`config.mk`:
```
export PLATFORM = asap7
export DESIGN_NAME = vote_session_ctrl
export DESIGN_NICKNAME = d
export VERILOG_FILES = /design/src/rtl/vote_session_ctrl.sv
export SDC_FILE = /design/constraint.sdc
export NUM_CORES = 1
export LEC_CHECK = 0
export BUFFER_PORTS_ARGS = -buffer_cell BUFx3_ASAP7_75t_R
export CAP_MARGIN = 40
export CORE_ASPECT_RATIO = 2
export CORE_MARGIN = 1
export CORE_UTILIZATION = 45
export CORNER = BC
export DETAILED_ROUTE_END_ITERATION = 7
export GPL_ROUTABILITY_DRIVEN = 0
export MAX_ROUTING_LAYER = M5
export PLACE_DENSITY = 0.67
export SLEW_MARGIN = 20
export SYNTH_ARGS = -nofsm -noshare
export SYNTH_HDL_FRONTEND = slang
export SYNTH_SLANG_ARGS = --single-unit
```
`constraint.sdc`:
```
# times in ps, capacitances in fF
create_clock -name clk -period 310 [get_ports clk]
set_clock_uncertainty 5 [all_clocks]
set_input_delay 15.5 -clock clk [delete_from_list [all_inputs] [get_ports clk]]
set_output_delay 15.5 -clock clk [all_outputs]
set_load 1 [all_outputs]
```
`src/rtl/vote_session_ctrl.sv`:
```
// Voting session sequencer for a 4-voter panel: collects one ballot per voter,
// closes on full ballot or timeout, evaluates majority/tie and holds the result until acked.
module vote_session_ctrl #(
  parameter int unsigned TIMEOUT_CYCLES = 200,
  parameter int unsigned CNT_W          = 8
) (
  input  logic             clk,
  input  logic             rst_n,
  input  logic             start,
  input  logic             abort,
  input  logic [3:0]       vote_valid,
  input  logic [3:0]       vote_val,
  output logic [3:0]       vote_ready,
  output logic             busy,
  output logic             result_valid,
  input  logic             result_ack,
  output logic             win,
  output logic             tie,
  output logic [2:0]       yes_count,
  output logic [3:0]       voted_mask,
  output logic             timed_out,
  output logic [7:0]       session_id
);

  localparam int unsigned NV = 4;
  localparam logic [CNT_W-1:0] TMO_LAST = CNT_W'(TIMEOUT_CYCLES - 1);

  typedef enum logic [1:0] {S_IDLE, S_COLLECT, S_EVAL, S_RESULT} state_e;

  state_e           state_q, state_d;
  logic [NV-1:0]    ballot_q, ballot_d;
  logic [NV-1:0]    voted_mask_q, voted_mask_d;
  logic [CNT_W-1:0] timer_q, timer_d;
  logic [NV-1:0]    vote_ready_q, vote_ready_d;
  logic             busy_q, busy_d;
  logic             result_valid_q, result_valid_d;
  logic             win_q, win_d;
  logic             tie_q, tie_d;
  logic [2:0]       yes_count_q, yes_count_d;
  logic             timed_out_q, timed_out_d;
  logic [7:0]       session_id_q, session_id_d;
  logic [NV-1:0]    accept;
  logic [2:0]       yes_sum;

  function automatic logic [2:0] popcount4(input logic [NV-1:0] v);
    logic [2:0] s;
    s = 3'd0;
    for (int i = 0; i < NV; i++) s = s + 3'(v[i]);
    return s;
  endfunction

  // Next-state, ballot capture and result evaluation
  always_comb begin
    state_d        = state_q;
    ballot_d       = ballot_q;
    voted_mask_d   = voted_mask_q;
    timer_d        = timer_q;
    win_d          = win_q;
    tie_d          = tie_q;
    yes_count_d    = yes_count_q;
    timed_out_d    = timed_out_q;
    session_id_d   = session_id_q;
    accept         = '0;
    yes_sum        = popcount4(ballot_q);

    case (state_q)
      S_IDLE: begin
        if (start && !abort) begin
          state_d      = S_COLLECT;
          ballot_d     = '0;
          voted_mask_d = '0;
          timer_d      = '0;
          timed_out_d  = 1'b0;
        end
      end
      S_COLLECT: begin
        if (abort) begin
          state_d = S_IDLE;
        end else begin
          accept       = vote_valid & ~voted_mask_q;
          voted_mask_d = voted_mask_q | accept;
          ballot_d     = (ballot_q & ~accept) | (vote_val & accept);
          timer_d      = timer_q + CNT_W'(1);
          // Full ballot takes precedence over a coincident timeout
          if (voted_mask_d == 4'b1111) begin
            state_d = S_EVAL;
          end else if (timer_q == TMO_LAST) begin
            state_d     = S_EVAL;
            timed_out_d = 1'b1;
          end
        end
      end
      S_EVAL: begin
        if (abort) begin
          state_d = S_IDLE;
        end else begin
          yes_count_d = yes_sum;
          win_d       = (yes_sum >= 3'd3);
          tie_d       = (yes_sum == 3'd2);
          state_d     = S_RESULT;
        end
      end
      S_RESULT: begin
        if (abort) begin
          state_d = S_IDLE;
        end else if (result_ack) begin
          state_d      = S_IDLE;
          session_id_d = session_id_q + 8'd1;
        end
      end
      default: state_d = S_IDLE;
    endcase

    vote_ready_d   = (state_d == S_COLLECT) ? ~voted_mask_d : '0;
    busy_d         = (state_d != S_IDLE);
    result_valid_d = (state_d == S_RESULT);
  end

  always_ff @(posedge clk or negedge rst_n) begin
    if (!rst_n) begin
      state_q        <= S_IDLE;
      ballot_q       <= '0;
      voted_mask_q   <= '0;
      timer_q        <= '0;
      vote_ready_q   <= '0;
      busy_q         <= 1'b0;
      result_valid_q <= 1'b0;
      win_q          <= 1'b0;
      tie_q          <= 1'b0;
      yes_count_q    <= '0;
      timed_out_q    <= 1'b0;
      session_id_q   <= '0;
    end else begin
      state_q        <= state_d;
      ballot_q       <= ballot_d;
      voted_mask_q   <= voted_mask_d;
      timer_q        <= timer_d;
      vote_ready_q   <= vote_ready_d;
      busy_q         <= busy_d;
      result_valid_q <= result_valid_d;
      win_q          <= win_d;
      tie_q          <= tie_d;
      yes_count_q    <= yes_count_d;
      timed_out_q    <= timed_out_d;
      session_id_q   <= session_id_d;
    end
  end

  assign vote_ready   = vote_ready_q;
  assign busy         = busy_q;
  assign result_valid = result_valid_q;
  assign win          = win_q;
  assign tie          = tie_q;
  assign yes_count    = yes_count_q;
  assign voted_mask   = voted_mask_q;
  assign timed_out    = timed_out_q;
  assign session_id   = session_id_q;

endmodule

```
==> qor.yml, run 1 <==
setup_path:
  cp_max_fo: 19
  critical_path_class: "flop to flop"
  required_ps: 335
  critPathMostFrequentCell: "BUFx2"
  max_stage_delay_ps: 81
  cp-start-kind: "flop"
  crit_chain: "INVx1, AND3x1, AND4x1, BUFx2, AO21x1, BUFx2"
  end_kind: "flop"
  arrival_ps: 249
  cp_slowest_cell: "DFFASRHQNx1"
  reg2reg_depth: 6
timing:
  min_period_ps: 225
  whs_ps: 3.47
  drv_slew: 0
  max_slew_margin_pct: 62.0
  rsz0062_at_grt: "false"
  setup_viol: 0
  fmax_mhz: 4450
  period_share_pct: 72.5
  hold_viol_final: 0
  worst_pin_slew_ps: 122
  setup_tns_ps: 0
layout:
  register_area_um2: 14.4
  layoutNonFillerInstCount: 380
  layout.nets: 309
  drive_gt1_share_pct: 35.5
  fillers: 366
  multi_input_area_um2: 12.7
  n_antenna_cell: 0
  areaGrowthSynthToFinish_pct: 29.3
clocking:
  hold_buffers: 16
  cts-htree-levels: 2
  clockBufferDepth: 2
  cts_tree: "built"
  clkLatencyLatePin_ps: 42
  root_buffer: "BUFx4"
  cts.sinks: 38
  ctsResizeCount: 0
  clk_pin_slew_ps: 18
  cts_setup_buffers: 0
  cts_buffers: 5
synthesis:
  ys_warn_count: 1
  synthArstFlopShare_pct: 100
  postSynthAreaPerCell_um2: 0.145
  synth_comb_area_leader: "compound AO/OA/AOI/OAI gates"
  syn_inst: 204
  ys_ff_latch: 38
  yosys_most_used_dff: "DFFASRHQNx1"
  synth-xor-area-share_pct: 3.79
  synthSimpleGateAreaFrac_pct: 18.7
  yosysSeqAreaShare_pct: 48.6
  synth_fa_ha_area_share_pct: 0.688
  synth_cell_types: 31
  synth.cell_area_um2: 29.7
  synth_compound_area_share_pct: 19.8
power:
  seqPwrFrac_pct: 42.9
  power.internal_mw: 0.354
  ir_drop_v: 0.00637
  power_mw: 0.547
  combPwrFrac_pct: 36.9
  switching_share_pct: 35.3
  p_sw_mw: 0.194
  p_leak_nw: 17.6
  power.share.clock_pct: 20.1
  p_per_area_nw_per_um2: 14300
global_routing:
  grt_pass1_vias: 2057
  overflow: 0
  grt_max_degree: 39
  grt_use_total_pct: 8.78
  grt_pass1_wl_um: 900
detailed_routing:
  firstDrtPassIters: 2
  routedWlPerCell_um: 1.46
  drc: 0
  drt-initial-drc-count: 51
  finalWirelength_um: 556
  drtAntennaViolNets: 0
  vias: 2102
  viasPerCell: 5.53
run:
  maxCapViolCount: 0
worst_hold_path:
  hp-class: "input pin to flop"
  holdPathStages: 4
status:
  status: "finished, final reports clean"
floorplanning:
  die_x_um: 7.74
  initial_utilization_pct: 46.1
  rows: 42
  die_area_um2: 104
  coreArea_um2: 64.3
  io_pins: 37
  die_h_um: 13.5
placement:
  numPlacedInstances: 355
  io_buffers: 36
  hpwl_um: 417
-- cell usage in the layout (no fill, tap or decap), types with 6 or more instances in the layout --
cell,synthesis,layout
AND2x2,8,8
AND3x1,11,11
AO21x1,13,13
BUFx2,4,18
BUFx3,1,36
DFFASRHQNx1,38,38
INVx1,45,45
NAND2x1,12,12
OA211x2,9,9
OA21x2,6,6
OR3x1,7,7
TIEHIx1,1,38
XNOR2x2,7,7
-- flip-flops by register name, indices dropped and copies added (netlist names) --
register and count:
result_valid 1, timer_q 8, voted_mask 4, win 1, yes_count 3, tie 1
state_q 2, session_id 8, busy 1, ballot_q 4, timed_out 1, vote_ready 4
-- final cells by class --
| class | instances | area share, % |
|---|---|---|
| Sequential cell | 38 | 37.6 |
| Multi-Input combinational cell | 114 | 33.2 |
| Tap cell | 84 | 6.39 |
| Timing Repair Buffer | 53 | 11.4 |
| Tie cell | 38 | 4.33 |
| Inverter | 45 | 5.13 |
| Clock buffer | 6 | 1.52 |
| Clock inverter | 2 | 0.418 |
-- through the flow --
| stage | setup slack, ps | util (%) | cell area [um2] |
|---|---|---|---|
| after floorplan | 115 | - | 31.3 |
| after global placement | 107 | 56.6 | 36.4 |
| after detailed placement | 103 | 56.6 | 36.4 |
| after CTS | 84.9 | 59.5 | 38.3 |
| after global routing | 75.6 | 59.7 | 38.4 |
| final | 85.3 | 59.7 | 38.4 |
-- worst paths after layout --
kind	startpoint	endpoint	slack, ps
setup reg to reg	state_q[0]	ballot_q[2]	85
hold / removal	result_ack	result_valid	3
hold reg to reg	timer_q[7]	timer_q[7]	43
min in group asynchronous	rst_n	win	11
max in group asynchronous	rst_n	voted_mask[1]	265
setup / recovery	state_q[0]	ballot_q[2]	85
-- power groups by stage --
stage	clock network, mW	logic (mW)	registers (mW)
floorplan	0	0.142	0.229
global placement	0	0.197	0.238
detailed placement	0	0.197	0.239
CTS	0.112	0.203	0.235
global route	0.119	0.212	0.238
finish	0.110	0.202	0.235
-- logic make-up after synthesis --
kind of cell / Yosys count
AO/OA/AOI/OAI: 47
other: 1
buffers and inverters: 51
adder cells (fa/ha/maj): 1
flip-flops: 38
XOR/XNOR: 7
AND/OR/NAND/NOR: 59
-- per-layer routing --
metal	part of all wire (%)	up-vias	routed length, um	GRT usage [%]
M7	0	-	0	-
M6	0	0	0	-
M5	3.2	0	18	2.66
M4	7.7	22	43	2.32
M3	51	99	285	13.9
M2	38	1155	209	14.1
M1	-	826	-	-
-- worst max-delay path: cells and delay by family, from the launching register on --
family                 cells  cell delay, ps
DFF                        1              81
AOI/OAI and AO/OA          1              11
and+or+nand+nor            2              63
buffers and inverters      3              50
-- synthesized netlist by cell type, types with 2 or more instances --
cell type    count  share of area, %
OA22x2           5               2.5
AND2x2           8               2.4
OA21x2           6               2.1
OAI21x1          5               2.0
INVx1           45               6.6
OR5x1            5               2.0
NAND2x1         12               3.5
AND4x1           4               1.4
OR4x1            3               1.0
BUFx2            4              0.98
AO22x1           2              0.88
NOR2x1           3              0.88
AND3x1          11               3.2
OA211x2          9               3.5
OR2x2            2              0.59
OR3x1            7               2.1
DFFASRHQNx1     38                49
AO21x1          13               3.8
OA31x2           4               2.9
XNOR2x2          7               3.8
Note: power is estimated with default switching activity, not from simulation.
==> run 2, diff against run 1 <==
--- a/config.mk
+++ b/config.mk
@@ -14,7 +14,7 @@
 export DETAILED_ROUTE_END_ITERATION = 7
 export GPL_ROUTABILITY_DRIVEN = 0
 export MAX_ROUTING_LAYER = M5
-export PLACE_DENSITY = 0.67
+export PLACE_DENSITY = 0.7
 export SLEW_MARGIN = 20
 export SYNTH_ARGS = -nofsm -noshare
 export SYNTH_HDL_FRONTEND = slang
==> constraint.sdc (replaced) <==
# times in ps, capacitances in fF
create_clock -name clk -period 200 [get_ports clk]
set_clock_uncertainty 5 [all_clocks]
set_input_delay 10 -clock clk [delete_from_list [all_inputs] [get_ports clk]]
set_output_delay 10 -clock clk [all_outputs]
set_load 1 [all_outputs]
==> run 2 against run 1 <==
  * Combinational power up 74%
  * Cell count up 3.9%
  * Clock power up 100%
  * Wire length up 1.4%
  * Fmax up 18%
  * Sequential share of layout area down 1.5 points
  * Register-to-register slack worse by 75 ps
  * Worst hold slack worse by 2.3 ps
  * First-iteration DRC count down 25%
  * Non-clock buffer count up 15
  * Flip-flop and latch count unchanged
  * Highest routed layer unchanged
==> qor.yml, run 2 (synthesized netlist as in run 1, its figures left out) <==
floorplanning:
  io_pins: 37  # unchanged
  coreArea_um2: 64.3  # unchanged
  die_h_um: 13.5  # unchanged
  rows: 42  # unchanged
  initial_utilization_pct: 46.1  # unchanged
  die_area_um2: 104  # unchanged
  die_x_um: 7.74  # unchanged
setup_path:
  cp_max_fo: 4  # was 19
  cp-start-kind: "flop"  # unchanged
  end_kind: "flop"  # unchanged
  r2r_end: "tie"  # was ballot_q[2]
  arrival_ps: 214  # was 249 ps
  reg2reg_depth: 6  # unchanged
  timing.rr.start: "ballot_q[0]"  # was state_q[0]
  critical_path_class: "flop to flop"  # unchanged
  required_ps: 224  # was 335 ps
  reg2reg_slack_ps: 10  # was 85 ps
timing:
  postLayoutSetupSlackWorst_ps: 9.87  # was 85.3 ps
  drv_slew: 0  # unchanged
  worst_pin_slew_ps: 126  # was 122 ps
  hold_viol_final: 0  # unchanged
  fmax_mhz: 5260  # was 4450 MHz
  setup_viol: 0  # unchanged
  rsz0062_at_grt: "false"  # unchanged
  min_period_ps: 190  # was 225 ps
  max_slew_margin_pct: 60.7  # was 62.0%
  period_share_pct: 95.1  # was 72.5%
power:
  switching_share_pct: 32.6  # was 35.3%
  combPwrFrac_pct: 37.9  # was 36.9%
  power.internal_mw: 0.625  # was 0.354 mW
  power.share.clock_pct: 24.2  # was 20.1%
  seqPwrFrac_pct: 37.9  # was 42.9%
  p_leak_nw: 19.4  # was 17.6 nW
  p_sw_mw: 0.302  # was 0.194 mW
  ir_drop_v: 0.0104  # was 0.00637 V
  p_per_area_nw_per_um2: 23200  # was 14300 nW/um2
detailed_routing:
  vias: 2182  # was 2102
  routedWlPerCell_um: 1.43  # was 1.46 um
  finalWirelength_um: 564  # was 556 um
  viasPerCell: 5.52  # was 5.53
  drt-initial-drc-count: 38  # was 51
  drc: 0  # unchanged
  drtAntennaViolNets: 0  # unchanged
  firstDrtPassIters: 4  # was 2
layout:
  final_common_cell: "BUFx3"  # was INVx1
  layout.nets: 324  # was 309
  fillers: 370  # was 366
  final_cell_mix: "48 x BUFx3, 45 x INVx1, 38 x DFFASRHQNx1, 38 x TIEHIx1, 20 x BUFx2"  # was 45 x INVx1, 38 x DFFASRHQNx1, 38 x TIEHIx1, 36 x BUFx3, 18 x BUFx2
  areaGrowthSynthToFinish_pct: 34.7  # was 29.3%
  drive_gt1_share_pct: 38.9  # was 35.5%
  n_antenna_cell: 0  # unchanged
  final_area_um2: 39.9  # was 38.4 um2
run:
  maxCapViolCount: 0  # unchanged
global_routing:
  grt_pass1_wl_um: 958  # was 900 um
  overflow: 0  # unchanged
  grt_pass1_vias: 2162  # was 2057
  grt_use_total_pct: 9.18  # was 8.78%
  grt_max_degree: 39  # unchanged
clocking:
  cts-htree-levels: 2  # unchanged
  cts_tree: "built"  # unchanged
  clk_pin_slew_ps: 17  # was 18 ps
  clkLatencyLatePin_ps: 42  # about the same
  cts.sinks: 38  # unchanged
  root_buffer: "BUFx4"  # unchanged
  cts_buffers: 5  # unchanged
  clockBufferDepth: 2  # unchanged
worst_hold_path:
  hold_path.startpoint: "abort"  # was result_ack
  hold_end: "result_valid"  # unchanged
  holdPathStages: 3  # was 4
  hp-class: "input pin to flop"  # unchanged
placement:
  place_ws_ps: -5.95  # was 103 ps
  dpl-instance-area_um2: 37.3  # was 36.4 um2
  hpwl_um: 425  # was 417 um
  io_buffers: 36  # unchanged
status:
  status: "finished, final reports clean"  # unchanged
[run 2: timing repair]
action                                  4_1_cts  5_1_grt
resized for setup                             0        1
hold buffers                                 20        0
setup buffers                                 2        0
gates cloned                                  0        0
endpoints found under the hold margin        45        0
pin swaps                                     1        0
endpoints found under the setup margin        2        2
[run 2: worst max-delay path by stage]
stage | depth (start not counted) | startpoint | to
floorplan | 5 | ballot_q[1] | tie
global placement | 5 | ballot_q[1] | tie
detailed placement | 5 | ballot_q[1] | tie
CTS | 6 | state_q[1] | ballot_q[2]
global route | 6 | ballot_q[0] | tie
finish | 6 | ballot_q[0] | tie
[run 2: metal layers]
metal  track usage [%]  vias to the layer above  routed length [um]
M4                1.80                       19                  40
M5                2.78                        0                  18
M1                   -                      856                   -
M2                16.1                     1194                 214
M3                13.9                      113                 290
M6                   -                        0                   0
M7                   -                        -                   0
[run 2: critical path, cell delays in order (launching register included)]
cell	delay, ps
DFFASRHQNx1	51
FAx1	45
BUFx3	20
INVx1	10
AND3x1	19
OR3x1	12
OA21x2	15
[run 2: final cells by class]
cell class | count | area, um2 | area share [%]
Sequential cell | 38 | 14.4 | 36.1
Multi-Input combinational cell | 114 | 12.8 | 31.9
Timing Repair Buffer | 68 | 5.66 | 14.2
Tap cell | 84 | 2.45 | 6.13
Inverter | 45 | 1.97 | 4.93
Tie cell | 38 | 1.66 | 4.16
Clock buffer | 7 | 0.977 | 2.45
Clock inverter | 1 | 0.0729 | 0.182
[run 2: metrics by stage]
step	util [%]	total power [mW]	hold slack, ps	setup TNS (ps)	instances
after global routing	62.1	0.962	2.43	0	395
after global placement	57.9	0.689	18.1	-1.22	365
final	62.1	0.927	1.14	0	395
after floorplan	-	0.574	-11.9	0	241
after detailed placement	57.9	0.692	17.8	-8.42	365
after CTS	62.1	0.932	0.976	0	395
[run 2: power by group through the flow]
stage          Sequential (mW)  Combinational, mW  Clock (mW)
2_1_floorplan            0.355              0.219           0
3_3_place_gp             0.356              0.333           0
3_5_place_dp             0.358              0.335           0
4_1_cts                  0.351              0.352       0.228
5_1_grt                  0.355              0.369       0.238
6_report                 0.352              0.351       0.224
==> run 3, diff against run 2 <==
--- a/config.mk
+++ b/config.mk
@@ -14,7 +14,7 @@
 export DETAILED_ROUTE_END_ITERATION = 7
 export GPL_ROUTABILITY_DRIVEN = 0
 export MAX_ROUTING_LAYER = M5
-export PLACE_DENSITY = 0.7
+export PLACE_DENSITY = 0.67
 export SLEW_MARGIN = 20
 export SYNTH_ARGS = -nofsm -noshare
 export SYNTH_HDL_FRONTEND = slang
==> constraint.sdc (replaced) <==
# times in ps, capacitances in fF
create_clock -name clk -period 220 [get_ports clk]
set_clock_uncertainty 5 [all_clocks]
set_input_delay 11 -clock clk [delete_from_list [all_inputs] [get_ports clk]]
set_output_delay 11 -clock clk [all_outputs]
set_load 1 [all_outputs]
==> run 3 against run 2 <==
  * Setup slack better by 1.8 ps
  * Critical path depth stayed put
  * Flip-flop and latch count stayed put
  * Final area is 2.5% lower
  * Global-route usage is 0.067 points higher
  * Core utilization is 1.5 points lower
  * Fmax is 8.8% lower
  * Cell count is 2.3% lower
  * Non-clock buffer count is 7 lower
  * Critical endpoint is now ballot_q[1]
  * Highest routed layer unchanged
==> qor.yml, run 3 (synthesized netlist as in run 1, its figures left out) <==
global_routing:
  grt_max_degree: 39  # unchanged
  grt_pass1_wl_um: 939  # was 958 um
  grt_pass1_vias: 2071  # was 2162
  overflow: 0  # unchanged
  grt_use_total_pct: 9.25  # was 9.18%
setup_path:
  required_ps: 243  # was 224 ps
  arrival_ps: 231  # was 214 ps
  max_stage_delay_ps: 63  # was 51 ps
  path_buf_inv: 3  # was 2
  end_kind: "flop"  # unchanged
  critPathMostFrequentCell: "BUFx2"
  path_delay_family: "simple AND/OR/NAND/NOR gates"  # was flip-flops
  cp_slowest_cell: "DFFASRHQNx1"  # unchanged
  cp-start-kind: "flop"  # unchanged
  critical_path_class: "flop to flop"  # unchanged
  crit_chain: "INVx1, AND3x1, AND4x1, BUFx2, AO21x1, BUFx2"  # was FAx1, BUFx3, INVx1, AND3x1, OR3x1, OA21x2
  cp_max_fo: 10  # was 4
timing:
  worst_pin_slew_ps: 120  # was 126 ps
  period_share_pct: 94.7  # was 95.1%
  hold_viol_final: 0  # unchanged
  drv_slew: 0  # unchanged
  min_period_ps: 208  # was 190 ps
  setup_tns_ps: 0  # unchanged
  fmax_mhz: 4800  # was 5260 MHz
  setup_viol: 0  # unchanged
  rsz0062_at_grt: "false"  # unchanged
  max_slew_margin_pct: 62.6  # was 60.7%
clocking:
  clkLatencyLatePin_ps: 41  # was 42 ps
  ctsResizeCount: 0  # unchanged
  root_buffer: "BUFx4"  # unchanged
  cts_tree: "built"  # unchanged
  clk_pin_slew_ps: 15  # was 17 ps
  cts.sinks: 38  # unchanged
  hold_buffers: 20  # unchanged
  cts_buffers: 5  # unchanged
  clockBufferDepth: 2  # unchanged
  cts-htree-levels: 2  # unchanged
  cts_setup_buffers: 0  # was 2
placement:
  numPlacedInstances: 360  # was 365
  io_buffers: 36  # unchanged
  dpl-instance-area_um2: 36.8  # was 37.3 um2
  hpwl_um: 426  # was 425 um
detailed_routing:
  drt-initial-drc-count: 33  # was 38
  viasPerCell: 5.51  # was 5.52
  finalWirelength_um: 573  # was 564 um
  dr_wl_m3_um: 300  # was 290 um
  dr.max_layer_used: "M5"  # unchanged
  wl_m4_um: 42  # was 40 um
  firstDrtPassIters: 2  # was 4
  m2_length_um: 211  # was 214 um
  routedWlPerCell_um: 1.48  # was 1.43 um
  drtAntennaViolNets: 0  # unchanged
  vias: 2126  # was 2182
  drc: 0  # unchanged
floorplanning:
  coreArea_um2: 64.3  # unchanged
  rows: 42  # unchanged
  io_pins: 37  # unchanged
  die_area_um2: 104  # unchanged
  die_h_um: 13.5  # unchanged
  die_x_um: 7.74  # unchanged
  initial_utilization_pct: 46.1  # unchanged
layout:
  layoutNonFillerInstCount: 386  # was 395
  n_antenna_cell: 0  # unchanged
  layout.nets: 317  # was 324
  final_area_um2: 39.0  # was 39.9 um2
  fillers: 390  # was 370
  drive_gt1_share_pct: 36.8  # was 38.9%
  final_cell_mix: "45 x INVx1, 41 x BUFx3, 38 x DFFASRHQNx1, 38 x TIEHIx1, 20 x BUFx2"  # was 48 x BUFx3, 45 x INVx1, 38 x DFFASRHQNx1, 38 x TIEHIx1, 20 x BUFx2
  areaGrowthSynthToFinish_pct: 31.4  # was 34.7%
  final_common_cell: "INVx1"  # was BUFx3
power:
  p_per_area_nw_per_um2: 20000  # was 23200 nW/um2
  power_mw: 0.780  # was 0.927 mW
  p_leak_nw: 18.3  # was 19.4 nW
  ir_drop_v: 0.00926  # was 0.0104 V
status:
  status: "finished, final reports clean"  # unchanged
worst_hold_path:
  hp-class: "input pin to flop"  # unchanged
run:
  maxCapViolCount: 0  # unchanged
run 3: cell types whose count changed in the layout (fill, tap and decap cells not counted), sizes merged:
cell	change
BUF	-8
INV	-1
run 3: metal layers:
| metal | vias to the layer above | global-route usage (%) |
|---|---|---|
| M1 | 840 | - |
| M2 | 1174 | 15.4 |
| M3 | 94 | 14.6 |
| M4 | 18 | 2.04 |
| M5 | 0 | 2.74 |
| M6 | 0 | - |
| M7 | - | - |
run 3: worst reg2reg max path: stages, from the launching register on:
cell	delay [ps]
DFFASRHQNx1	63
INVx1	23
AND3x1	39
AND4x1	28
BUFx2	14
AO21x1	11
BUFx2	13
run 3: area by class of cell:
| class | count | area (um2) | share of cell area [%] |
|---|---|---|---|
| sequential | 38 | 14.4 | 37.0 |
| multi-input combinational | 114 | 12.7 | 32.7 |
| timing repair buffer | 61 | 5.04 | 12.9 |
| tap | 84 | 2.45 | 6.29 |
| inverter | 45 | 1.97 | 5.05 |
| tie | 38 | 1.66 | 4.27 |
| clock buffer | 6 | 0.685 | 1.76 |
run 3: power breakdown:
group	switching, mW	leakage, nW	internal [mW]
Sequential	0.0513	4.13	0.270
Clock	0.0780	0.533	0.0749
Combinational	0.134	13.6	0.172
run 3: path summary, 6_finish.rpt:
check	slack (ps)	depth (start not counted)	endpoint	startpoint
worst min-delay path	5	4	timer_q[1]	abort
worst max-delay path	12	6	ballot_q[1]	state_q[0]
worst min register to register	42	1	timer_q[7]	timer_q[7]
worst max register to register	12	6	ballot_q[1]	state_q[0]
min in group asynchronous	8	3	yes_count[2]	rst_n
max in group asynchronous	179	3	vote_ready[3]	rst_n
run 3: stage by stage:
step                hold slack, ps  worst slack, ps  util [%]
floorplan                    -10.9             25.1         -
global placement              20.0             18.8      57.3
detailed placement            19.7             14.0      57.3
CTS                           2.71             11.8      60.6
global route                  3.11             5.85      60.6
finish                        4.62             11.6      60.6
